[config.mk]
export PLATFORM = asap7
export DESIGN_NAME = cpu_trace_uart
export DESIGN_NICKNAME = d
export VERILOG_FILES = /design/src/rtl/cpu_trace_uart.sv
export SDC_FILE = /design/constraint.sdc
export NUM_CORES = 1
export LEC_CHECK = 0
export BUFFER_PORTS_ARGS = -buffer_cell BUFx3_ASAP7_75t_R
export CORE_UTILIZATION = 55
export CORNER = WC
export DETAILED_ROUTE_END_ITERATION = 6
export GPL_TIMING_DRIVEN = 0
export PLACE_DENSITY = 0.77
export SLEW_MARGIN = 10
export SYNTH_ARGS = -nofsm -noshare
export SYNTH_HDL_FRONTEND = slang
export SYNTH_SLANG_ARGS = --single-unit
export TNS_END_PERCENT = 10
[constraint.sdc]
# times in ps, capacitances in fF
create_clock -name CLK -period 1340 [get_ports CLK]
set_input_delay 67 -clock CLK [delete_from_list [all_inputs] [get_ports CLK]]
set_output_delay 67 -clock CLK [all_outputs]
set_load 2 [all_outputs]
[src/rtl/cpu_trace_uart.sv]
// Debug-bus trace UART: shadows the CPU regfile scan, snapshots PC/pipeline/regs on each
// PC change or TRIG, and streams the snapshot as 8N1 bytes. Optional: CPU_TRACE_MEMUPD_EN.
module cpu_trace_uart #(
   parameter int unsigned CLKS_PER_BIT = 868
) (
   input  logic        CLK,
   input  logic        RST_N,
   input  logic        SCAN_VALID,
   input  logic [3:0]  cpuout_regfile_ra,
   input  logic [15:0] cpuout_regfile_rd,
   input  logic [7:0]  cpuout_PC,
   input  logic [15:0] cpuout_IF_insn,
   input  logic [15:0] cpuout_ID_insn,
   input  logic [15:0] cpuout_EX_insn,
   input  logic [15:0] cpuout_MEM_insn,
   input  logic [15:0] cpuout_WB_insn,
   input  logic        cpuout_memupdate,
   input  logic [7:0]  cpuout_memaddr,
   input  logic [15:0] cpuout_memdata,
   input  logic        TRIG,
   output logic        TX,
   output logic        BUSY,
   output logic        OVERRUN
);

`ifdef CPU_TRACE_MEMUPD_EN
   localparam int NB = 48;
`else
   localparam int NB = 44;
`endif
   localparam logic [15:0] BAUD_RELOAD = 16'(CLKS_PER_BIT - 1);
   localparam logic [5:0]  LAST_BYTE   = 6'(NB - 1);

   typedef enum logic [2:0] {S_IDLE, S_LOAD, S_START, S_DATA, S_STOP} state_t;

   state_t                 r_state, w_next;
   logic [0:15][15:0]      r_shadow;
   logic [0:15][15:0]      w_shadow_wf;
   logic [7:0]             r_last_pc;
   logic                   r_pending;
   logic                   r_overrun;
   logic [0:NB-1][7:0]     r_frame;
   logic [0:NB-1][7:0]     w_snap;
   logic [5:0]             r_byte;
   logic [2:0]             r_bit;
   logic [15:0]            r_baud;
   logic                   w_trig;
   logic                   w_busy;
   logic                   w_baud_done;
   logic [7:0]             w_cur_byte;
   logic [31:0]            w_tail;

   assign w_trig      = (cpuout_PC != r_last_pc) | TRIG;
   assign w_busy      = (r_state != S_IDLE);
   assign w_baud_done = (r_baud == 16'd0);
   assign w_cur_byte  = r_frame[r_byte];
   assign BUSY        = w_busy;
   assign OVERRUN     = r_overrun;

   // Snapshot sees a scan write landing in the LOAD cycle (write-first).
   for (genvar g = 0; g < 16; g++) begin : g_wf
      assign w_shadow_wf[g] = (SCAN_VALID && (cpuout_regfile_ra == 4'(g))) ?
                              cpuout_regfile_rd : r_shadow[g];
   end

`ifdef CPU_TRACE_MEMUPD_EN
   logic        r_mem_flag;
   logic [7:0]  r_mem_addr;
   logic [15:0] r_mem_data;

   // Record is handed to the frame at LOAD; a write in that same cycle seeds the next frame.
   always_ff @(posedge CLK) begin
      if (!RST_N) begin
         r_mem_flag <= 1'b0;
         r_mem_addr <= '0;
         r_mem_data <= '0;
      end else if (cpuout_memupdate) begin
         r_mem_flag <= 1'b1;
         r_mem_addr <= cpuout_memaddr;
         r_mem_data <= cpuout_memdata;
      end else if (r_state == S_LOAD) begin
         r_mem_flag <= 1'b0;
         r_mem_addr <= '0;
         r_mem_data <= '0;
      end
   end

   assign w_tail = {7'd0, r_mem_flag, r_mem_addr, r_mem_data};
   assign w_snap = {8'hA5, cpuout_PC, cpuout_IF_insn, cpuout_ID_insn, cpuout_EX_insn,
                    cpuout_MEM_insn, cpuout_WB_insn, w_shadow_wf, w_tail};
`else
   logic w_unused_mem;
   assign w_tail       = '0;
   assign w_unused_mem = ^{cpuout_memupdate, cpuout_memaddr, cpuout_memdata, w_tail};
   assign w_snap = {8'hA5, cpuout_PC, cpuout_IF_insn, cpuout_ID_insn, cpuout_EX_insn,
                    cpuout_MEM_insn, cpuout_WB_insn, w_shadow_wf};
`endif

   always_ff @(posedge CLK) begin
      if (!RST_N) r_state <= S_IDLE;
      else        r_state <= w_next;
   end

   always_comb begin
      w_next = r_state;
      case (r_state)
         S_IDLE:  if (r_pending) w_next = S_LOAD;
         S_LOAD:  w_next = S_START;
         S_START: if (w_baud_done) w_next = S_DATA;
         S_DATA:  if (w_baud_done && (r_bit == 3'd7)) w_next = S_STOP;
         S_STOP:  if (w_baud_done) w_next = (r_byte == LAST_BYTE) ? S_IDLE : S_START;
         default: w_next = S_IDLE;
      endcase
   end

   always_comb begin
      TX = 1'b1;
      case (r_state)
         S_START: TX = 1'b0;
         S_DATA:  TX = w_cur_byte[r_bit];
         default: TX = 1'b1;
      endcase
   end

   always_ff @(posedge CLK) begin
      if (r_state == S_LOAD) r_frame <= w_snap;
   end

   always_ff @(posedge CLK) begin
      if (!RST_N) begin
         r_shadow  <= '0;
         r_last_pc <= '0;
         r_pending <= 1'b0;
         r_overrun <= 1'b0;
         r_byte    <= '0;
         r_bit     <= '0;
         r_baud    <= '0;
      end else begin
         r_last_pc <= cpuout_PC;
         if (SCAN_VALID) r_shadow[cpuout_regfile_ra] <= cpuout_regfile_rd;
         // A trigger during LOAD starts a fresh pending frame rather than coalescing.
         r_overrun <= w_trig & w_busy & r_pending & (r_state != S_LOAD);
         if (w_trig)                  r_pending <= 1'b1;
         else if (r_state == S_LOAD)  r_pending <= 1'b0;
         case (r_state)
            S_LOAD: begin
               r_byte <= '0;
               r_bit  <= '0;
               r_baud <= BAUD_RELOAD;
            end
            S_START: begin
               if (w_baud_done) begin
                  r_baud <= BAUD_RELOAD;
                  r_bit  <= '0;
               end else r_baud <= r_baud - 16'd1;
            end
            S_DATA: begin
               if (w_baud_done) begin
                  r_baud <= BAUD_RELOAD;
                  r_bit  <= r_bit + 3'd1;
               end else r_baud <= r_baud - 16'd1;
            end
            S_STOP: begin
               if (w_baud_done) begin
                  r_baud <= BAUD_RELOAD;
                  if (r_byte != LAST_BYTE) r_byte <= r_byte + 6'd1;
               end else r_baud <= r_baud - 16'd1;
            end
            default: ;
         endcase
      end
   end

endmodule

---- Word level (Yosys, flattened, before mapping) ----
Cells that the tools add are included.
storage, ports and cells
  register bits ........................... 638
  input port bits ......................... 137
  output and inout bits ................... 3
  logic and storage cells ................. 180
operators by class
  $add $sub $neg .......................... 3
  order comparisons ....................... 4
  equality and inequality tests ........... 30
  multiplexer cells ....................... 41
  bitwise gates (word level) .............. 6
  reductions and logical operators ........ 30
operator list
  operator                                                  count
  two-way mux 16 bit                                        18
  bitwise mux 256 bit                                       1
  demux 16 bit (select 4 bit)                               1
  binary-select mux 8 bit (select 6 bit)                    1
  equality test 4 bit, second input constant                8
  case mux 16 bit (2 select lines)                          1
  logical AND 1 bit                                         18
  two-way mux 3 bit                                         6
  equality test 4 x 3 -> 1 bit, second input constant       4
  zero test 16 bit                                          1
  two-way mux 8 bit                                         2
  subtractor 16 x 1 -> 16 bit, second input constant        1
  case mux 3 bit (5 select lines)                           1
  two-way mux 6 bit                                         2
  inequality test 2 bit, second input constant              6
  case mux 6 bit (2 select lines)                           1
  case mux 3 bit (3 select lines)                           1
  equality test 4 x 2 -> 1 bit, second input constant       2
  inequality test 8 bit                                     1
  greater-or-equal comparator 7 bit, second input constant  1
  NOT 6 -> 7 bit                                            1
  adder 6 x 1 -> 6 bit, second input constant               1
  equality test 3 x 2 -> 1 bit, second input constant       2
  equality test 3 bit, second input constant                2
  23 further kinds                                          31

---- Depth between registers and ports, before layout ----
Gate-level depths: netlist of run 1.
  word-level depth ........................ 7
  depth in mapped cells ................... 13
  gate-level depth less buffers ........... 8

---- Worst setup path before layout of run 1 ----
Ideal clock, no wire load.
  path kind ............................... register -> output
  start point ............................. register r_byte[0]
  end point ............................... output port TX
  arrival time ............................ 581.1 ps
  data required time ...................... 1273.0 ps
  setup slack ............................. 691.9 ps
  cell stages (with the launch flop) ...... 11
  path buffers ............................ 3
  cells stage by stage .................... DFFHQNx1 BUFx6f BUFx3 OA211x2 OR3x1 OA211x2 OA211x2 OR4x1 OR5x1 OA211x2 BUFx3
between the ends
  longest elaborated chain between the ends .. 7
RTL lines
  what                                                  line  text
  from (decl)                                           44    logic [5:0] r_byte;
  from (signal assigned)                                166   if (r_byte != LAST_BYTE) r_byte <= r_byte + 6'd1;
  NOT 6 -> 7 bit (implied by the code)                  56    assign w_cur_byte = r_frame[r_byte];
  binary-select mux 8 bit (select 6 bit)                56
  two-way mux 8 bit (implied by the code) (2 in a row)  56
  binary-select mux 1 bit (select 3 bit)                120   S_DATA: TX = w_cur_byte[r_bit];
  two-way mux 1 bit (implied by the code)               120
  case mux 1 bit (2 select lines)                       118   case (r_state)
  to (decl)                                             21    output logic TX,
No other way between the ends. The select of a mux whose other input is x is not followed.

---- Final worst setup path of run 1 ----
Ends and elaborated chain as after synthesis.

==> results of run 1 <==
[layout make-up]
cell class                      count  share of cell area (%)
Clock buffer                       59                    3.26
Tap cell                          253                    1.62
Sequential cell                   638                    40.8
Inverter                          183                    1.76
Multi-Input combinational cell   2140                    43.7
Clock inverter                      6                   0.198
Buffer                            252                    4.17
Timing Repair Buffer              260                    4.52
[logic make-up after synthesis]
| logic type | Yosys count | share of synthesized area [%] |
|---|---|---|
| xor+xnor | 11 | 0.428 |
| simple gates | 1228 | 26.2 |
| flops | 638 | 45.2 |
| buf+inv | 435 | 6.55 |
| compound gates | 901 | 21.7 |
[through the flow]
step / setup WS (ps) / std cells
after detailed placement: 532 / 3580
after global routing: 356 / 3791
after global placement: 530 / 3580
after CTS: 380 / 3790
final: 356 / 3791
after floorplan: 692 / 3213
[per-layer routing]
layer	up-vias	part of all wire [%]	track usage, %
M1	11071	-	-
M2	17041	33	36.2
M3	2699	49	33.5
M4	334	14	4.27
M5	10	3.8	4.03
M6	0	0.076	0
M7	-	0	0
[worst register-to-register path: cells and delay by family (launching register included)]
kind            cells  stage delay [ps]
buf+inv             4              324
simple gates        3              195
flops               1              121
compound gates      3              117
[cells in the final DEF (no fill, tap or decap), types with 2 or more instances in the layout]
cell type  count
BUFx10         8
AND4x1         8
OA22x2         3
OA211x2      143
AO32x1        11
XNOR2x2       10
AO21x1       423
OR4x1         10
AO22x1         5
BUFx2        386
BUFx8          5
OA21x2       293
NOR2x1       235
AND2x2       469
BUFx4f         9
OR3x1         57
OAI21x1        5
BUFx24         2
AO221x1        8
INVx1        182
DFFHQNx1     638
OR5x1          6
BUFx3        125
NAND2x1      405
INVx3          2
AOI22x1        4
BUFx6f         3
OR2x2          2
BUFx16f       32
AOI21x1        3
INVx8          2
AND3x1        35
[worst paths after layout]
check	from	to	slack, ps	depth (start not counted)
hold / removal	cpuout_ID_insn[0]	r_frame[304]$_DFFE_PP_	9	4
setup reg to reg	r_byte[0]$_SDFFE_PN0P_	r_byte[4]$_SDFFE_PN0P_	568	10
hold reg to reg	r_baud[15]$_SDFFE_PN0P_	r_baud[15]$_SDFFE_PN0P_	92	2
setup / recovery	r_byte[0]$_SDFFE_PN0P_	TX	356	11
[repair_timing]
action / 4_1_cts / 5_1_grt
resized for setup: 0 / 0
hold buffers: 145 / 1
endpoints found under the hold margin: 97 / 3
[state kept, by name, indices dropped and copies added (netlist names)]
| signal | flops |
|---|---|
| r_baud | 16 |
| r_byte | 6 |
| r_bit | 3 |
| r_pending | 1 |
| OVERRUN | 1 |
| r_last_pc | 8 |
| r_state | 3 |
| r_shadow | 256 |
| r_frame | 344 |
[report_power, final]
part | leakage, nW | internal, mW | total [mW] | switching, mW
registers | 1680 | 0.621 | 0.681 | 0.0581
logic | 4460 | 0.225 | 0.458 | 0.229
clock network | 328 | 0.183 | 0.340 | 0.157
==> results by group, run 1 <==
Clock tree
  • Clock sinks: 638
  • H-tree depth: 2
  • CTS Buf Count: 36
  • Post-CTS Setup Inserts: 0
  • CTS Root Buffer Type: BUFx8
  • Clock Path Buffers: 3
  • Clock Latency Late Sink: 139 ps
  • Clock-pin slew on the worst setup and hold paths: 24 ps
  • CTS tree: built

Drt
  • M3 wire len: 5780 um
  • M2 WL: 3960 um
  • Initial DRC count: 737
  • WL/cell: 3.12 um
  • Vias/cell: 8.22
  • DRC: 0
  • DRT Wirelength: 11800 um
  • Drt first pass iters: 4
  • M4 WL: 1630 um
  • Vias: 31155
  • Post-DRT Antenna Nets: 0

Timing
  • Tmin final: 984 ps
  • # setup viols final: 0
  • Max-slew violation count: 0
  • Final worst path period share: 73.4%
  • Final Hold Viols: 0
  • Setup TNS: 0 ps
  • Worst-Margin Slew: 189 ps
  • Fmax: 1020 MHz
  • Relative slew slack: 41.0%
  • Hold slack final: 8.52 ps
  • RSZ-0062 raised after global routing: no
  • Clk_skew: 14.7 ps

Synth
  • Synthesized area per cell: 0.128 sq um
  • Cells after synthesis: 3213
  • Synth async-reset ratio: 0%
  • Most frequent cell after synthesis: DFFHQNx1
  • FF+latch count, synth: 638
  • Share of Yosys cell area claimed by the top area cell type: 45.2%
  • Top cells by count, synth: DFFHQNx1, AND2x2, AO21x1, NAND2x1, OA21x2
  • Register area share after synthesis: 45.2%
  • Cell taking the most area after synthesis: DFFHQNx1
  • Yosys cell types: 33
  • Ranking of synthesized cells by area: DFFHQNx1, AND2x2, AO21x1
  • Yosys warnings: 1
  • Mapped Nets: 3350
  • Mapped cell area: 412 sq um
  • Ys flop type: DFFHQNx1

Power and ir drop
  • Leakage: 6470 nW
  • Maximum vdd drop: 2820 uV
  • Power Density: 3250 nW/um^2
  • Power, Total: 1.48 mW

Layout
  • FILL cells: 3684
  • Reg area: 186 sq um
  • Core Util, Final: 61.2%
  • P&R area growth vs syn: 10.6%
  • Nets: 3648
  • Share of cells above drive strength 1: 42.5%
  • Footprint of the multi-input gates: 199 sq um
  • Cell area after layout: 456 sq um
  • Ant. Diodes: 0

Worst setup path
  • WS Path Type: flop to output port
  • CP top delay family: buffers and inverters
  • Top cell by count, worst path: BUFx2
  • Crit path cell chain: BUFx6f, BUFx2, BUFx2, BUFx2, AO21x1, AO32x1, AO32x1, OR5x1, OA211x2, BUFx3, BUFx3
  • CP arrival: 917 ps
  • Setup crit start kind: flop
  • Crit end category: output port
  • Critical Path Slowest Stage Cell: DFFHQNx1
  • Worst Path Max Fanout: 10
  • Buffers and inverters on the worst path: 6
  • Max incr delay on CP: 120 ps
  • WP data required: 1273 ps

GRT
  • Vias in the first global route: 27246
  • GRT Total Usage: 16.0%
  • Grt ovf: 0
  • First-pass GRT wire length: 16700 um
  • Largest net degree at the start of global routing: 25

Die
  • # rows: 101
  • Die footprint: 863 sq um
  • Initial Utilization: 55.3%
  • Boundary Pins: 140
  • Die height: 29.4 um
  • Die W: 29.4 um
  • Core Footprint: 745 sq um

Min path
  • HP Class: primary input to flop

Place
  • Area after DPL: 429 sq um
  • RePlAce Congestion: 0.662
  • Buffers added on ports: 114
  • DP Wirelength: 8260 um

Status
  • Status: finished, final reports clean

Run
  • Max Cap Viol: 0
(Power assumes the default switching activity.)
==> run 2, diff against run 1 <==
--- a/config.mk
+++ b/config.mk
@@ -5,12 +5,13 @@
 export SDC_FILE = /design/constraint.sdc
 export NUM_CORES = 1
 export LEC_CHECK = 0
+export ABC_AREA = 1
 export BUFFER_PORTS_ARGS = -buffer_cell BUFx3_ASAP7_75t_R
 export CORE_UTILIZATION = 55
 export CORNER = WC
 export DETAILED_ROUTE_END_ITERATION = 6
 export GPL_TIMING_DRIVEN = 0
-export PLACE_DENSITY = 0.77
+export PLACE_DENSITY = 0.76
 export SLEW_MARGIN = 10
 export SYNTH_ARGS = -nofsm -noshare
 export SYNTH_HDL_FRONTEND = slang
==> constraint.sdc (replaced) <==
# times in ps, capacitances in fF
create_clock -name CLK -period 950 [get_ports CLK]
set_input_delay 47.5 -clock CLK [delete_from_list [all_inputs] [get_ports CLK]]
set_output_delay 47.5 -clock CLK [all_outputs]
set_load 2 [all_outputs]
==> run 2 against run 1 <==
Net effect: flip-flop and latch count did not move; sequential share of layout area decreased by 1.4 points; global-route usage barely moved; clock power up 32%; synthesized cell count increased by 1.6%; setup slack worse by 190 ps; total power rose by 49%; critical endpoint unchanged; largest cell class unchanged; first-iteration DRC count is 3.0% lower.
==> results by group, run 2 <==
Synth
  • Mapped Nets: 3401 (+1.5%)
  • Mapped cell area: 425 sq um (+3.1%)
  • Cells after synthesis: 3264 (+1.6%)
  • Most frequent cell after synthesis: DFFHQNx1
  • Synthesized area per cell: 0.130 sq um (+1.5%)
  • FF+latch count, synth: 638 (unchanged)
  • Register area share after synthesis: 43.8% (-1.4 points)
  • Top cells by count, synth: DFFHQNx1, NOR2x1, AO21x1, NAND2x1, OA21x2
  • Cell taking the most area after synthesis: DFFHQNx1
  • Yosys warnings: 1 (unchanged)
  • Ranking of synthesized cells by area: DFFHQNx1, NOR2x1, AO21x1
  • Share of Yosys cell area claimed by the top area cell type: 43.8% (-1.4 points)
  • Yosys cell types: 42 (+27%)
  • Synth async-reset ratio: 0% (unchanged)
  • Ys flop type: DFFHQNx1

Place
  • DP Wirelength: 8550 um (+3.5%)
  • RePlAce Congestion: 0.629 (-4.9%)
  • Buffers added on ports: 98 (-14%)

Timing
  • Final worst path period share: 82.8%
  • Max-slew violation count: 0 (unchanged)
  • Relative slew slack: 47.8% (+6.8 points)
  • Worst-Margin Slew: 167 ps (-21.6 ps)
  • Setup TNS: 0 ps (unchanged)
  • # setup viols final: 0 (unchanged)
  • Final Hold Viols: 0 (unchanged)
  • Tmin final: 786 ps
  • RSZ-0062 raised after global routing: no
  • Fmax: 1270 MHz
  • Clk_skew: 15.4 ps (+0.731 ps)

Clock tree
  • Clock Path Buffers: 3 (unchanged)
  • Clock-pin slew on the worst setup and hold paths: 31 ps (+7 ps)
  • CTS tree: built
  • H-tree depth: 2 (unchanged)
  • Post-CTS sizing: 0 (unchanged)
  • CTS Root Buffer Type: BUFx8
  • CTS Buf Count: 35 (-2.8%)
  • Post-CTS Setup Inserts: 0 (unchanged)
  • Clock sinks: 638 (unchanged)
  • Clock Latency Late Sink: 137 ps (-2 ps)

Worst setup path
  • Buffers and inverters on the worst path: 5 (-1)
  • WP data required: 903 ps (-370 ps)
  • CP top delay family: buffers and inverters
  • Worst Path Max Fanout: 10 (unchanged)
  • Top cell by count, worst path: AOI21x1
  • CP arrival: 739 ps (-178 ps)
  • WS Path Type: flop to output port
  • Setup crit start kind: flop
  • Critical Path Slowest Stage Cell: DFFHQNx1
  • Crit path cell chain: BUFx12f, INVx5, BUFx4f, BUFx2, AO21x1, AND4x1, OAI21x1, AOI21x1, OAI21x1, AOI21x1, AOI21x1, BUFx3
  • Crit end category: output port
  • Max incr delay on CP: 103 ps (-16 ps)

Layout
  • Most common cell after layout, fill and taps aside: DFFHQNx1
  • Core Util, Final: 61.7% (+0.52 points)
  • Most frequent cells in the layout: DFFHQNx1, NOR2x1, BUFx2, AO21x1, NAND2x1
  • Ant. Diodes: 0 (unchanged)
  • Max reg flops: 344 (unchanged)
  • Top flop regs: r_frame: 344 flops, r_shadow: 256 flops, r_baud: 16 flops
  • Share of cells above drive strength 1: 30.8% (-12 points)
  • Largest register by flop count: r_frame
  • Nets: 3762 (+3.1%)
  • P&R area growth vs syn: 11.0%

GRT
  • Largest net degree at the start of global routing: 25 (unchanged)
  • Vias in the first global route: 27405 (+0.58%)
  • GRT Total Usage: 16.0% (about the same)
  • First-pass GRT wire length: 17200 um (+3.0%)
  • Grt ovf: 0 (unchanged)

Status
  • Status: finished, final reports clean

Drt
  • Post-DRT Antenna Nets: 0 (unchanged)
  • Vias/cell: 8.04 (-2.2%)
  • DRT Wirelength: 12100 um (+2.6%)
  • Initial DRC count: 715 (-3.0%)
  • Drt first pass iters: 4 (unchanged)
  • DRC: 0 (unchanged)
  • Vias: 31387 (+0.74%)
  • WL/cell: 3.11 um (-0.42%)

Power and ir drop
  • Part of the power in registers: 43.6% (-2.4 points)
  • Power Density: 4670 nW/um^2 (+44%)
  • Switching Fraction: 33.2% (+3.2 points)
  • Leakage: 5970 nW (-7.8%)
  • Logic pwr share: 36.0% (+5.0 points)
  • Switch Pwr: 732 uW (+65%)
  • Clock power frac: 20.4% (-2.6 points)
  • Internal: 1.46 mW (+42%)
  • Maximum vdd drop: 3040 uV (+8.1%)

Die
  • Boundary Pins: 140 (unchanged)
  • Initial Utilization: 55.6% (+0.30 points)
  • # rows: 102 (+0.99%)
  • Die footprint: 888 sq um (+2.9%)
  • Core Footprint: 764 sq um (+2.6%)
  • Die W: 29.8 um (+1.4%)
  • Die height: 29.8 um (+1.4%)

Run
  • Max Cap Viol: 0 (unchanged)

Min path
  • HP Class: primary input to flop
-- run 2: cell types whose count changed in the layout (fill, tap and decap cells not counted), sizes merged, moves of 51 or more --
cell / change
AO21: -55
OAI21: +78
BUF: +65
AOI21: +190
INV: +51
AND2: -322
NOR2: +270
OA211: -140
-- run 2: metrics by stage --
| stage | hold slack, ps | area [sq um] | instances | worst slack, ps | power [mW] |
|---|---|---|---|---|---|
| 2_1_floorplan | 58.4 | 425 | 3264 | 489 | 1.60 |
| 3_3_place_gp | 83.9 | 441 | 3618 | 333 | 1.71 |
| 3_5_place_dp | 84.1 | 441 | 3618 | 338 | 1.72 |
| 4_1_cts | 0.344 | 471 | 3904 | 186 | 2.18 |
| 5_1_grt | 4.25 | 471 | 3905 | 154 | 2.25 |
| 6_report | 8.48 | 471 | 3905 | 164 | 2.20 |
-- run 2: power by group through the flow --
stage	combinational [mW]	clock (mW)	sequential (mW)
2_1_floorplan	0.629	0	0.969
3_3_place_gp	0.728	0	0.980
4_1_cts	0.777	0.445	0.960
3_5_place_dp	0.739	0	0.982
5_1_grt	0.818	0.464	0.966
6_report	0.793	0.449	0.961
-- run 2: cell families after synthesis --
family,Yosys count,share of synthesized area [%]
AOI/OAI and AO/OA,1002,24.5
DFF,638,43.8
buffers and inverters,490,7.55
and+or+nand+nor,1125,23.8
xor gates and xnor gates,9,0.343
-- run 2: what timing repair did --
item	in CTS	in global routing
endpoints found under the hold margin	101	1
hold buffers	225	1
setup endpoints to repair	0	0
-- run 2: worst min-delay path, stage by stage --
cell and delay (ps):
BUFx2 43, NAND2x1 28, OA21x2 32, NOR2x1 14
-- run 2: path summary, 6_finish.rpt --
kind	startpoint	to	slack, ps	depth (start not counted)
worst max-delay path	r_byte[0]$_SDFFE_PN0P_	TX	164	12
worst max register to register	r_state[0]$_SDFFE_PN0P_	r_frame[191]$_DFFE_PP_	407	8
worst min-delay path	cpuout_regfile_rd[15]	r_shadow[111]$_SDFFE_PN0P_	8	4
worst min register to register	r_shadow[91]$_SDFFE_PN0P_	r_frame[91]$_DFFE_PP_	85	2
-- run 2: per-layer routing --
| layer | routed length (um) | vias to the layer above | track usage [%] | share of wire, % |
|---|---|---|---|---|
| M2 | 4140 | 17285 | 36.5 | 34 |
| M3 | 5990 | 2604 | 33.6 | 49 |
| M4 | 1610 | 243 | 4.41 | 13 |
| M5 | 397 | 6 | 3.52 | 3.3 |
| M6 | 1 | 0 | 0 | 0.0082 |
| M1 | - | 11249 | - | - |
| M7 | 0 | - | 0 | 0 |
-- run 2: cell type report --
type	instances	area (sq um)
plain buffers	258	21.5
clock buffers	54	13.5
clock inverters	7	0.539
fillers	3751	293
inverters	232	10.6
multi-input cells	2136	207
flip-flops and latches	638	186
well taps	256	7.46
repair buffers	324	25.0
==> run 3, diff against run 2 <==
--- a/config.mk
+++ b/config.mk
@@ -5,13 +5,13 @@
 export SDC_FILE = /design/constraint.sdc
 export NUM_CORES = 1
 export LEC_CHECK = 0
-export ABC_AREA = 1
+export ABC_AREA = 0
 export BUFFER_PORTS_ARGS = -buffer_cell BUFx3_ASAP7_75t_R
 export CORE_UTILIZATION = 55
 export CORNER = WC
 export DETAILED_ROUTE_END_ITERATION = 6
 export GPL_TIMING_DRIVEN = 0
-export PLACE_DENSITY = 0.76
+export PLACE_DENSITY = 0.79
 export SLEW_MARGIN = 10
 export SYNTH_ARGS = -nofsm -noshare
 export SYNTH_HDL_FRONTEND = slang
==> constraint.sdc (replaced) <==
# times in ps, capacitances in fF
create_clock -name CLK -period 670 [get_ports CLK]
set_input_delay 33.5 -clock CLK [delete_from_list [all_inputs] [get_ports CLK]]
set_output_delay 33.5 -clock CLK [all_outputs]
set_load 2 [all_outputs]
==> run 3 against run 2 <==
Net effect: the flow now finishes with violations (negative setup slack); die area down 2.8%; non-clock buffer count grew 108; largest cell class unchanged; clock skew down 0.51 ps; largest power group unchanged; setup slack got worse by 320 ps.
==> results by group, run 3 (same netlist as run 1, synthesis figures left out) <==
Timing
  • Worst-Margin Slew: 132 ps (-34.9 ps)
  • Hold slack final: 2.59 ps (-5.89 ps)
  • Final Hold Viols: 0 (unchanged)
  • Final worst path period share: 123%
  • Fmax: 1210 MHz
  • Final worst slack: -154 ps (-318 ps)
  • Max-slew violation count: 0 (unchanged)
  • Clk_skew: 14.9 ps (-0.508 ps)
  • # setup viols final: 1 (+1)
  • RSZ-0062 raised after global routing: yes
  • Relative slew slack: 58.7% (+11 points)
  • Tmin final: 824 ps

Drt
  • Post-DRT Antenna Nets: 0 (unchanged)
  • Vias/cell: 8.16 (+1.5%)
  • Drt first pass iters: 6 (+2)
  • DRC: 0 (unchanged)
  • Vias: 32392 (+3.2%)
  • Initial DRC count: 648 (-9.4%)
  • DRT Wirelength: 12400 um (+2.1%)
  • WL/cell: 3.12 um (+0.45%)

Power and ir drop
  • Power Density: 6480 nW/um^2 (+39%)
  • Leakage: 6840 nW (+15%)
  • Maximum vdd drop: 6270 uV (+110%)
  • Power, Total: 3.07 mW (+39%)

Status
  • Failing checks: negative setup slack
  • Status: complete, but fails checks

Clock tree
  • H-tree depth: 2 (unchanged)
  • CTS tree: built
  • CTS Buf Count: 36 (+2.9%)
  • CTS Root Buffer Type: BUFx8
  • Clock-pin slew on the worst setup and hold paths: 31 ps (about the same)
  • Clock Path Buffers: 3 (unchanged)
  • Clock Latency Late Sink: 139 ps (+2 ps)
  • Clock sinks: 638 (unchanged)

Place
  • DP Wirelength: 8170 um (-4.4%)
  • Area after DPL: 429 sq um (-2.6%)
  • RePlAce Congestion: 0.659 (+4.7%)
  • Buffers added on ports: 114 (+16%)

Die
  • Die height: 29.4 um (-1.4%)
  • Initial Utilization: 55.3% (-0.30 points)
  • # rows: 101 (-0.98%)
  • Core Footprint: 745 sq um (-2.5%)
  • Boundary Pins: 140 (unchanged)
  • Die W: 29.4 um (-1.4%)
  • Die footprint: 863 sq um (-2.8%)

Layout
  • P&R area growth vs syn: 14.8%
  • Most frequent cells in the layout: DFFHQNx1, BUFx2, AND2x2, AO21x1, NAND2x1
  • Ant. Diodes: 0 (unchanged)
  • Share of cells above drive strength 1: 45.3% (+15 points)
  • Top flop regs: r_frame: 344 flops, r_shadow: 256 flops, r_baud: 16 flops
  • Cell area after layout: 473 sq um (+0.28%)
  • Largest register by flop count: r_frame
  • Core Util, Final: 63.5% (+1.8 points)
  • Max reg flops: 344 (unchanged)
  • Most common cell after layout, fill and taps aside: DFFHQNx1
  • Nets: 3826 (+1.7%)

Worst setup path
  • Crit path cell chain: INVx2, BUFx2, BUFx2, OR3x1, AO32x1, AND2x2, OR5x1, OA211x2, BUFx6f
  • WP data required: 637 ps (-266 ps)
  • Crit end category: output port
  • Critical Path Slowest Stage Cell: DFFHQNx1
  • WS Path Type: flop to output port
  • CP arrival: 791 ps (+52 ps)
  • Worst Path Max Fanout: 10 (unchanged)
  • Max incr delay on CP: 95 ps (-8 ps)
  • Top cell by count, worst path: BUFx2
  • Setup crit start kind: flop

GRT
  • Grt ovf: 0 (unchanged)
  • Largest net degree at the start of global routing: 27 (+8.0%)
  • Vias in the first global route: 28521 (+4.1%)
  • GRT Total Usage: 16.7% (+0.72 points)
  • First-pass GRT wire length: 17400 um (+1.4%)

Min path
  • HP Class: primary input to flop

Run
  • Max Cap Viol: 0 (unchanged)
run 3: worst paths after layout:
kind / start / endpoint / slack (ps) / cells past startpoint
min: cpuout_MEM_insn[14] / r_frame[286]$_DFFE_PP_ / 3 / 5
max: r_byte[2]$_SDFFE_PN0P_ / TX / -154 / 9
max reg2reg: r_byte[1]$_SDFFE_PN0P_ / r_byte[4]$_SDFFE_PN0P_ / 33 / 10
min reg2reg: r_baud[15]$_SDFFE_PN0P_ / r_baud[15]$_SDFFE_PN0P_ / 92 / 2
run 3: layout make-up:
type	count	area [sq um]
fillers	3495	272
clock inverters	9	1.34
clock buffers	56	15.4
inverters	183	8.06
multi-input cells	2140	199
repair buffers	439	34.0
plain buffers	251	21.6
well taps	253	7.38
flip-flops and latches	638	186
run 3: power by group:
part           leakage [nW]  internal (mW)  switching, mW  total [mW]
Combinational          4800          0.498          0.489       0.991
Clock                   352          0.388          0.326       0.714
Sequential             1680           1.24          0.118        1.36
run 3: timing repair:
action                                  in CTS  in global routing
setup buffers                                3                  0
pin swaps                                    7                  3
cloned                                       2                  0
endpoints found under the setup margin       8                  1
gates resized for setup                    101                  3
hold endpoints to repair                   296                  8
hold buffers                               312                  8
run 3: metrics by stage:
step                instances  setup WS, ps  TNS [ps]
global route             3969          -155      -155
CTS                      3961          -139      -139
detailed placement       3580          -103      -579
finish                   3969          -154      -154
global placement         3580          -104      -560
floorplan                3213          55.4         0
run 3: routing by layer:
metal / vias up / wire length (um) / track usage, %
M1: 11427 / - / -
M2: 17376 / 3850 / 35.7
M3: 3082 / 6180 / 35.9
M4: 475 / 1800 / 4.93
M5: 27 / 536 / 4.84
M6: 5 / 20 / 0
M7: - / 14 / 0.0324
run 3: worst max-delay path: cells and delay by family, from the launching register on:
family | cells | cell delay, ps
AOI/OAI and AO/OA | 2 | 122
and+or+nand+nor | 3 | 173
buffers and inverters | 4 | 253
DFF | 1 | 95
